### config.mk
export PLATFORM = asap7
export DESIGN_NAME = ay_bus_master
export DESIGN_NICKNAME = d
export VERILOG_FILES = /design/src/rtl/ay_bus_master.sv
export SDC_FILE = /design/constraint.sdc
export NUM_CORES = 1
export LEC_CHECK = 0
export ABC_CLOCK_PERIOD_IN_PS = 287
export BUFFER_PORTS_ARGS = -buffer_cell BUFx2_ASAP7_75t_R
export CORE_MARGIN = 1.5
export CORE_UTILIZATION = 45
export CORNER = BC
export CTS_BUF_LIST = BUFx2_ASAP7_75t_R BUFx4_ASAP7_75t_R BUFx8_ASAP7_75t_R
export DETAILED_ROUTE_END_ITERATION = 7
export GPL_TIMING_DRIVEN = 0
export PLACE_DENSITY = 0.68
export SKIP_CTS_REPAIR_TIMING = 1
export SLEW_MARGIN = 20
export SYNTH_ARGS = -nofsm -noshare
export SYNTH_HDL_FRONTEND = slang
export SYNTH_SLANG_ARGS = --single-unit
### constraint.sdc
# times in ps, capacitances in fF
create_clock -name clk -period 287 [get_ports clk]
set_clock_uncertainty 20 [all_clocks]
set_input_delay 14.35 -clock clk [delete_from_list [all_inputs] [get_ports clk]]
set_output_delay 14.35 -clock clk [all_outputs]
set_load 1 [all_outputs]
### src/rtl/ay_bus_master.sv
// Host-side initiator for the AY-3-8913 PSG parallel bus (BDIR/BC1/DA).
// Turns valid/ready register requests into latch-address / write / read bus sequences.
module ay_bus_master #(
    parameter int HOLD_CYCLES    = 2,
    parameter int GAP_CYCLES     = 1,
    parameter bit SKIP_SAME_ADDR = 1'b1
) (
    input  logic       clk,
    input  logic       rst,
    input  logic       req_valid,
    output logic       req_ready,
    input  logic       req_write,
    input  logic [3:0] req_addr,
    input  logic [7:0] req_wdata,
    output logic       rsp_valid,
    output logic [7:0] rsp_rdata,
    output logic       busy,
    output logic       bdir,
    output logic       bc1,
    output logic [7:0] bus_out,
    output logic [7:0] bus_oe,
    input  logic [7:0] bus_in
);

    localparam int MAX_CYCLES = (HOLD_CYCLES > GAP_CYCLES) ? HOLD_CYCLES : GAP_CYCLES;
    localparam int CW         = $clog2(MAX_CYCLES + 1);

    localparam logic [CW-1:0] HOLD_LAST = CW'(HOLD_CYCLES - 1);
    localparam logic [CW-1:0] GAP_LAST  = (GAP_CYCLES > 0) ? CW'(GAP_CYCLES - 1) : '0;

    typedef enum logic [2:0] {
        ST_IDLE,
        ST_ADDR,
        ST_AGAP,
        ST_XFER,
        ST_XGAP
    } state_t;

    state_t        state_q, state_d;
    logic [CW-1:0] cnt_q, cnt_d;

    logic          write_q, write_d;
    logic [3:0]    addr_q, addr_d;
    logic [7:0]    wdata_q, wdata_d;
    logic [3:0]    last_addr_q, last_addr_d;
    logic          last_vld_q, last_vld_d;
    logic [7:0]    rdata_q, rdata_d;

    logic          rsp_valid_q, rsp_valid_d;
    logic [7:0]    rsp_rdata_q, rsp_rdata_d;
    logic          bdir_q, bdir_d;
    logic          bc1_q, bc1_d;
    logic [7:0]    bus_out_q, bus_out_d;
    logic          bus_oe_q, bus_oe_d;

    logic          hold_done;
    logic          gap_done;
    logic          same_addr;

    assign hold_done = (cnt_q == HOLD_LAST);
    assign gap_done  = (cnt_q == GAP_LAST);
    assign same_addr = SKIP_SAME_ADDR && last_vld_q && (req_addr == last_addr_q);

    // Next-state, datapath capture and the values the bus pins take next cycle.
    always_comb begin
        // NOTE: every variable gets a default before the case so no latch is inferred.
        state_d     = state_q;
        write_d     = write_q;
        addr_d      = addr_q;
        wdata_d     = wdata_q;
        last_addr_d = last_addr_q;
        last_vld_d  = last_vld_q;
        rdata_d     = rdata_q;
        rsp_valid_d = 1'b0;
        rsp_rdata_d = rsp_rdata_q;

        case (state_q)
            ST_IDLE: begin
                if (req_valid) begin
                    write_d = req_write;
                    addr_d  = req_addr;
                    wdata_d = req_wdata;
                    state_d = same_addr ? ST_XFER : ST_ADDR;
                end
            end
            ST_ADDR: begin
                last_addr_d = addr_q;
                last_vld_d  = 1'b1;
                if (hold_done) begin
                    state_d = (GAP_CYCLES > 0) ? ST_AGAP : ST_XFER;
                end
            end
            ST_AGAP: begin
                if (gap_done) begin
                    state_d = ST_XFER;
                end
            end
            ST_XFER: begin
                if (hold_done) begin
                    if (!write_q) begin
                        rdata_d = bus_in;
                    end
                    if (GAP_CYCLES > 0) begin
                        state_d = ST_XGAP;
                    end else begin
                        state_d = ST_IDLE;
                        if (!write_q) begin
                            rsp_valid_d = 1'b1;
                            rsp_rdata_d = bus_in;
                        end
                    end
                end
            end
            ST_XGAP: begin
                if (gap_done) begin
                    state_d = ST_IDLE;
                    if (!write_q) begin
                        rsp_valid_d = 1'b1;
                        rsp_rdata_d = rdata_q;
                    end
                end
            end
            default: begin
                state_d = ST_IDLE;
            end
        endcase

        // Counter restarts on every state entry and never runs past terminal count.
        if (state_d != state_q || state_q == ST_IDLE) begin
            cnt_d = '0;
        end else begin
            cnt_d = cnt_q + CW'(1);
        end

        // Pin values are derived from the upcoming state so the pins themselves are flops.
        bdir_d    = 1'b0;
        bc1_d     = 1'b0;
        bus_out_d = 8'h00;
        bus_oe_d  = 1'b0;
        case (state_d)
            ST_ADDR: begin
                bdir_d    = 1'b1;
                bc1_d     = 1'b1;
                bus_out_d = {4'h0, addr_d};
                bus_oe_d  = 1'b1;
            end
            ST_AGAP: begin
                bus_out_d = {4'h0, addr_d};
                bus_oe_d  = 1'b1;
            end
            ST_XFER: begin
                if (write_d) begin
                    bdir_d    = 1'b1;
                    bus_out_d = wdata_d;
                    bus_oe_d  = 1'b1;
                end else begin
                    bc1_d     = 1'b1;
                end
            end
            ST_XGAP: begin
                if (write_d) begin
                    bus_out_d = wdata_d;
                    bus_oe_d  = 1'b1;
                end
            end
            default: begin
                bdir_d = 1'b0;
            end
        endcase
    end

    always_ff @(posedge clk) begin
        // NOTE: sequential state uses non-blocking assignments so every flop samples pre-edge values.
        if (rst) begin
            // NOTE: the block holds only a handful of registers, so all of them are reset, not just control.
            state_q     <= ST_IDLE;
            cnt_q       <= '0;
            write_q     <= 1'b0;
            addr_q      <= 4'h0;
            wdata_q     <= 8'h00;
            last_addr_q <= 4'h0;
            last_vld_q  <= 1'b0;
            rdata_q     <= 8'h00;
            rsp_valid_q <= 1'b0;
            rsp_rdata_q <= 8'h00;
            bdir_q      <= 1'b0;
            bc1_q       <= 1'b0;
            bus_out_q   <= 8'h00;
            bus_oe_q    <= 1'b0;
        end else begin
            state_q     <= state_d;
            cnt_q       <= cnt_d;
            write_q     <= write_d;
            addr_q      <= addr_d;
            wdata_q     <= wdata_d;
            last_addr_q <= last_addr_d;
            last_vld_q  <= last_vld_d;
            rdata_q     <= rdata_d;
            rsp_valid_q <= rsp_valid_d;
            rsp_rdata_q <= rsp_rdata_d;
            bdir_q      <= bdir_d;
            bc1_q       <= bc1_d;
            bus_out_q   <= bus_out_d;
            bus_oe_q    <= bus_oe_d;
        end
    end

    assign req_ready = (state_q == ST_IDLE);
    assign busy      = (state_q != ST_IDLE);
    assign rsp_valid = rsp_valid_q;
    assign rsp_rdata = rsp_rdata_q;
    assign bdir      = bdir_q;
    assign bc1       = bc1_q;
    assign bus_out   = bus_out_q;
    assign bus_oe    = {8{bus_oe_q}};

endmodule

; ---- Word-level counts from Yosys, hierarchy flattened
; Index checks and enable logic that the tools add are counted.
[op_classes]
shifts = 0
mul = 0
addsub = 1
reduce_logical = 11
muxes = 21
eq_ne = 11
bitwise = 3
magnitude_cmp = 0
div = 0
[ops]
columns = op, count
row1 = 2-to-1 mux 8 bit, 3
row2 = one-hot mux 8 bit (2 select lines), 1
row3 = 2-to-1 mux 3 bit, 5
row4 = one-hot mux 3 bit (5 select lines), 1
row5 = "== test 3 x 2 -> 1 bit, second input constant", 4
row6 = 2-to-1 mux 4 bit, 2
row7 = "== test 3 x 1 -> 1 bit, second input constant", 2
row8 = "== test 3 bit, second input constant", 2
row9 = one-hot mux 1 bit (2 select lines), 3
row10 = AND reduction 3 bit, 2
row11 = OR reduction 2 bit, 3
row12 = 2-to-1 mux 1 bit, 5
row13 = == test 4 bit, 1
row14 = logical NOT 3 bit, 1
row15 = != test 3 bit, 1
row16 = inverter 1 bit, 3
row17 = nonzero test 3 bit, 1
row18 = OR reduction 3 bit, 1
row19 = "adder 2 x 1 -> 2 bit, second input constant", 1
row20 = "== test 2 x 1 -> 1 bit, second input constant", 1
row21 = logical NOT 2 bit, 1
row22 = 2-to-1 mux 2 bit, 1
row23 = logical AND 1 bit, 1
row24 = logical OR 1 bit, 1
[word_totals]
ram_bits = 0
reg_bits = 51
elab_cells = 61
romBits = 0
inputBits = 24
out_inout_bits = 29
latch_bits = 0
n_memories = 0

; ---- Logic depth before layout (Yosys ltp)
; Gate-level depths: netlist of the first run.
[depth]
ltp_word = 8
ltp_mapped = 8
depth_no_buf = 5

; ---- Worst setup path before layout of the first run
; OpenSTA, ideal clock, no wires.
[synth_path]
kind = reg2reg
from = reg cnt_q[1]
to = reg rdata_q[6]
required_time_ps = 251.8
setup_time_ps = 15.2
n_path_buf = 2
arrival_ps = 177.9
stages_incl_launch_ff = 8
synth_period_minus_slack_ps = 213.1
path_slack_ps = 73.9
cell_sequence = DFFHQNx1 > INVx1 > OR5x1 > OR2x2 > BUFx3 > BUFx4f > NAND2x1 > OA211x2
[synth_via]
elab_chain_cells = 2
[synth_rtl]
columns = item, line
row1 = from (decl), 40  ; logic [CW-1:0] cnt_q, cnt_d;
row2 = from (signal assigned), 192  ; cnt_q <= cnt_d;
row3 = == test 2 x 1 -> 1 bit, 60  ; assign hold_done = (cnt_q == HOLD_LAST);
row4 = AND reduction 3 bit (no line), n/a
row5 = to (signal assigned), 198  ; rdata_q <= rdata_d;
row6 = to (decl), 47  ; logic [7:0] rdata_q, rdata_d;
; Every way passes these cells.
; A chain may end at the register's enable or synchronous reset.

; ---- Final worst setup path of the first run
[layout_path]
from = reg cnt_q[1]
to = reg rdata_q[7]
; Same word-level chain as after synthesis.

==> impl_results.md, run 1 <==
* Status: finished, final reports clean
* Final cycle utilization of the critical path at 82.67%
* 1st-iter DRT viols at 109
* Yosys warning count at 1
* Initial DRT Pass Iterations at 4
* I/O Buffers at 51
* P_leak at 29.69 nW
* M2 wire length at 274 microns
* CTS H-Tree Depth at 2
* Vias in the first global route at 2,222
* Fillcell total at 450
* Dpl cell area at 41.10 sq um
* CTS tree: built
* Crit path cell chain: INVx1, OR5x1, OR2x2, BUFx3, BUFx4f, NAND2x1, OA211x2, BUFx2
* # clock sinks at 51
* Fin nets at 412
* Post-synthesis net count at 291
* Non-Filler Cell Area, Final at 46.22 sq um
* Antenna diodes at 0
* CP Class: reg2reg
* Core area at 76.52 sq um
* M3 wire len at 336 microns
* Final ANT Viol Nets at 0
* Row count at 32
* Synthesized instance count at 267
* WP data required at 302 ps
* Slowest CP cell: DFFHQNx1
* Setup violators final at 0
* CTS buffer count at 5
* WP data arrival at 252 ps
* Starting Density at 46.42%
* Mapped Area at 35.52 sq um
* Root buf cell: BUFx2
* Final Hold Fails at 0
* Layout Cells excl Fill at 452
* Worst Tran Pin Value at 42.89 ps
* PwrDens at 12,210 nW/um^2
* Final wirelength at 693 microns
* WL per Instance at 1.533 microns
* Crit Path Max Fanout at 10
* Total power at 0.5645 mW
* Worst IR Drop VDD at 0.002958 V
* Area Growth Syn to Fin at 30.13%
* Die area at 141.2 sq um
* Via count at 2,664
* Final HPWL DP at 486.1 microns
* Distinct cell type count after synthesis at 33
* Die Ht at 11.88 microns
* Highest routed layer: M5
* Top FF cell, synth: DFFHQNx1
* Flops & latches, synth at 51
* Post-synthesis sequential area ratio at 41.87%
* Crit. End Element: flip-flop
* # DRC at 0
* Share of layout cells above drive strength 1 at 55.67%
* Largest net degree at the start of global routing at 16
* Count of pins over their slew limit at 0
* Min-delay worst type: in2reg
* Most frequent cells in the layout: BUFx2 (136), DFFHQNx1 (51), INVx1 (36)
* Setup TNS at 0 ps
* Global-route wire length before repair at 1019 microns
* Ys async rst share at 0%
* Worst path max stage delay at 55 ps
* Cell total after placement at 382
* Avg Cell Area, Syn at 0.1330 sq um
* CP startpoint kind: flip-flop
* DR WL M4 at 60 microns
* Slew HR at 86.60%
* Die X at 11.88 microns
* Max-cap violations at 0
* Gpl congestion at 0.5023
* Clock slew seen by the registers of the worst setup and hold paths at 34 ps
* Total GRT Usage at 5.619%
* CTS Buffer Depth at 2
* Unrepaired setup endpoints after global routing: no
* Max Clk Rate at 4215 MHz
* Clock Latency Late Sink at 43 ps
* Min Tclk post-route at 237.3 ps
* Final core occ at 60.40%
* Io pins at 53
* Grt total ovfl at 0
* Commonest non-fill, non-tap cell in the layout: BUFx2
* Vias per inst at 5.894
power breakdown:
part	internal [mW]	switching, mW	total, mW
combinational	0.0847	0.0683	0.153
sequential	0.287	0.00833	0.295
clock	0.0285	0.0878	0.116
final cells by class:
cell class,count,area (sq um),share of cell area [%]
buffer,26,2.347,5.079
clock buffer,5,0.3645,0.7886
clock inverter,2,0.1604,0.3470
inverter,37,1.633,3.533
multi-input combinational,153,16.66,36.06
sequential,51,14.87,32.18
tap,64,1.866,4.038
timing repair buffer,114,8.311,17.98
worst max-delay path, delay by kind of cell, from the launching register on:
family,cells,cell delay (ps)
buffers and inverters,4,68
AND/OR/NAND/NOR,3,66
flip-flops,1,55
AO/OA/AOI/OAI,1,20
sequential cells by signal, indices dropped and copies added, names as in the netlist:
name	flops
wdata_q	8
write_q	1
addr_q	4
rdata_q	8
bdir	1
rsp_rdata	8
state_q	3
bus_out	8
cnt_q	2
bus_oe_q	1
rsp_valid	1
last_vld_q	1
last_addr_q	4
bc1	1
per-layer routing:
metal,vias to the layer above,global-route usage [%]
M2,1406,12.87
M3,117,10.96
M6,0,0
M4,25,1.784
M5,0,1.778
M1,1116,-
M7,-,0
logic make-up (layout without fill, tap and decap cells):
family / count (synthesis) / after routing / synth area share (%)
xor gates and xnor gates: 6 / 6 / 2.709
AOI/OAI and AO/OA: 58 / 58 / 19.87
and+or+nand+nor: 89 / 89 / 24.34
DFF: 51 / 51 / 41.87
buffers and inverters: 63 / 184 / 11.21
cell usage after synthesis, types with 2 or more instances:
master | n | area [sq um]
AND2x2 | 14 | 1.225
AND3x1 | 12 | 1.050
AND4x1 | 2 | 0.2041
AO21x1 | 11 | 0.9623
BUFx2 | 17 | 1.239
BUFx3 | 2 | 0.1750
BUFx4f | 3 | 0.3499
BUFx6f | 4 | 0.5832
DFFHQNx1 | 51 | 14.87
INVx1 | 36 | 1.575
NAND2x1 | 31 | 2.712
NOR2x1 | 14 | 1.225
NOR3x1 | 4 | 0.6415
OA211x2 | 28 | 3.266
OA21x2 | 7 | 0.7144
OA31x2 | 5 | 1.094
OR3x1 | 2 | 0.1750
OR4x1 | 5 | 0.5103
XNOR2x2 | 2 | 0.3208
XOR2x2 | 4 | 0.6415
final timing paths:
check / start / endpoint / slack (ps) / cells after the start
max: cnt_q[1] / rdata_q[7] / 50 / 8
min: req_wdata[6] / wdata_q[6] / 1 / 5
max reg2reg: cnt_q[1] / rdata_q[7] / 50 / 8
min reg2reg: last_vld_q / last_vld_q / 28 / 2
stage by stage:
step	worst slack, ps	hold WS, ps
after floorplan	73.92	5.426
after global placement	64.07	15.74
after detailed placement	63.98	15.67
after CTS	62.88	-32.88
after global routing	45.07	0.1064
final	49.72	1.039
Power figures use the tool's default switching activity.
==> inputs of run 2 (changes only) <==
--- a/config.mk
+++ b/config.mk
@@ -5,7 +5,7 @@
 export SDC_FILE = /design/constraint.sdc
 export NUM_CORES = 1
 export LEC_CHECK = 0
-export ABC_CLOCK_PERIOD_IN_PS = 287
+export ABC_CLOCK_PERIOD_IN_PS = 193
 export BUFFER_PORTS_ARGS = -buffer_cell BUFx2_ASAP7_75t_R
 export CORE_MARGIN = 1.5
 export CORE_UTILIZATION = 45
@@ -13,7 +13,7 @@
 export CTS_BUF_LIST = BUFx2_ASAP7_75t_R BUFx4_ASAP7_75t_R BUFx8_ASAP7_75t_R
 export DETAILED_ROUTE_END_ITERATION = 7
 export GPL_TIMING_DRIVEN = 0
-export PLACE_DENSITY = 0.68
+export PLACE_DENSITY = 0.71
 export SKIP_CTS_REPAIR_TIMING = 1
 export SLEW_MARGIN = 20
 export SYNTH_ARGS = -nofsm -noshare
==> constraint.sdc (replaced) <==
# times in ps, capacitances in fF
create_clock -name clk -period 193 [get_ports clk]
set_clock_uncertainty 20 [all_clocks]
set_input_delay 9.65 -clock clk [delete_from_list [all_inputs] [get_ports clk]]
set_output_delay 9.65 -clock clk [all_outputs]
set_load 1 [all_outputs]
==> impl_results.md, run 2 (synthesis gave the netlist of run 1 again) <==
* Status: complete, but fails checks
* Failing checks: setup timing
* Final HPWL DP at 484.1 microns (-0.41%)
* M2 wire length at 306 microns (+12%)
* Final core occ at 65.66% (+5.3 points)
* M3 wire len at 360 microns (+7.1%)
* M4 Resource Use GR at 2.043% (+0.26 points)
* Layout Cells excl Fill at 484 (+7.1%)
* Area Growth Syn to Fin at 41.46%
* Worst Tran Pin Value at 38.70 ps (-4.195 ps)
* Starting Density at 46.42% (unchanged)
* Clock slew seen by the registers of the worst setup and hold paths at 38 ps (+3 ps)
* Final wirelength at 761 microns (+9.8%)
* Global routing usage on M2 at 13.47% (+0.60 points)
* PwrDens at 17,840 nW/um^2 (+46%)
* Antenna diodes at 0 (unchanged)
* I/O Buffers at 51 (unchanged)
* Crit Path Max Fanout at 9 (-1)
* Crit. End Element: flip-flop
* Row count at 32 (unchanged)
* CP Class: reg2reg
* Vias per inst at 5.785 (-1.8%)
* Unrepaired setup endpoints after global routing: yes
* Final cycle utilization of the critical path at 111.0% (+28 points)
* CP startpoint kind: flip-flop
* 1st-iter DRT viols at 105 (-3.7%)
* Min Tclk post-route at 214.2 ps (-23.03 ps)
* Root buf cell: BUFx2
* Die area at 141.2 sq um (unchanged)
* Largest net degree at the start of global routing at 18 (+2)
* Setup ws final at -21.25 ps (-70.97 ps)
* WL per Instance at 1.572 microns (+2.6%)
* GRT busiest layer: M2
* CTS tree: built
* # DRC at 0 (unchanged)
* Final ANT Viol Nets at 0 (unchanged)
* Min-delay worst type: in2reg
* Gpl congestion at 0.5040 (+0.34%)
* Vias in the first global route at 2,231 (+0.41%)
* Global-route wire length before repair at 1027 microns (+0.79%)
* Total GRT Usage at 5.604% (-0.015 points)
* WP data arrival at 230 ps (-22 ps)
* Clock Latency Late Sink at 45 ps (+2 ps)
* Slew HR at 87.91% (+1.3 points)
* Final Hold Fails at 0 (unchanged)
* Fin nets at 443 (+7.5%)
* Via count at 2,800 (+5.1%)
* Max Clk Rate at 4668 MHz (+11%)
* Max-cap violations at 0 (unchanged)
* CTS Buffer Depth at 2 (unchanged)
* Setup violators final at 20 (+20)
* Setup TNS at -261.8 ps (-261.8 ps)
* Cell total after placement at 382 (unchanged)
* Io pins at 53 (unchanged)
* # clock sinks at 51 (unchanged)
* Core area at 76.52 sq um (unchanged)
* Most frequent cells in the layout: BUFx2 (151), DFFHQNx1 (49), INVx1 (35)
* R2r startpoint: state_q[2]
* Share of layout cells above drive strength 1 at 60.95% (+5.3 points)
* GR Util M3 at 10.28% (-0.68 points)
* P_leak at 33.21 nW (+12%)
* Worst Hold Slack at 3.817 ps (+2.778 ps)
* WP data required at 208 ps (-93 ps)
* CTS H-Tree Depth at 2 (unchanged)
* Commonest non-fill, non-tap cell in the layout: BUFx2
* Setup crit start: state_q[2]
* CTS buffer count at 5 (unchanged)
* Worst IR Drop VDD at 0.004412 V (+49%)
* Grt total ovfl at 0 (unchanged)
* Count of pins over their slew limit at 0 (unchanged)
* DR WL M4 at 71 microns (+18%)
* Total power at 0.8965 mW (+59%)
* Initial DRT Pass Iterations at 3 (-1)
* Die X at 11.88 microns (unchanged)
* Die Ht at 11.88 microns (unchanged)
* Hold_sp: req_wdata[7]
-- run 2: cell types whose count changed in the layout (fill, tap and decap cells not counted), sizes merged --
cell	previous run	this run
BUF	145	175
CKINVDC	0	1
NOR3	5	6
-- run 2: path summary, 6_finish.rpt --
kind                     end  slack (ps)  cells after the start
hold reg to reg   last_vld_q          29                      2
setup reg to reg  bus_out[3]         -21                      7
hold / removal    bus_out[7]           4                      6
setup / recovery  bus_out[3]         -21                      7
-- run 2: layout make-up --
type	count	area, sq um
repair buffers	144	10.91
well taps	64	1.866
flip-flops and latches	51	14.90
fillers	384	26.27
plain buffers	26	2.712
clock inverters	3	0.4811
multi-input cells	154	17.36
inverters	37	1.648
clock buffers	5	0.3645
-- run 2: stage by stage --
stage                     worst slack, ps  cell area (sq um)
after detailed placement           -22.57              41.20
final                              -21.25              50.24
after CTS                          -24.88              42.05
after global placement             -22.67              41.20
after global routing               -26.25              50.24
after floorplan                    -14.99              35.62
-- run 2: worst max-delay path, cell delays in order (launching register included) --
cell	delay (ps)
DFFHQNx1	44
BUFx6f	17
AND3x4	22
AND2x4	13
AO32x2	28
BUFx6f	17
OA31x2	21
OA31x2	20
-- run 2: metal layers --
| layer | vias to the layer above | part of all wire, % |
|---|---|---|
| M1 | 1181 | - |
| M2 | 1456 | 40 |
| M3 | 136 | 47 |
| M4 | 27 | 9.3 |
| M5 | 0 | 2.9 |
| M6 | 0 | 0 |
| M7 | - | 0 |
-- run 2: power by group --
group / switching [mW] / total (mW) / internal (mW)
combinational: 0.114 / 0.265 / 0.151
sequential: 0.0125 / 0.439 / 0.427
clock: 0.144 / 0.192 / 0.0486
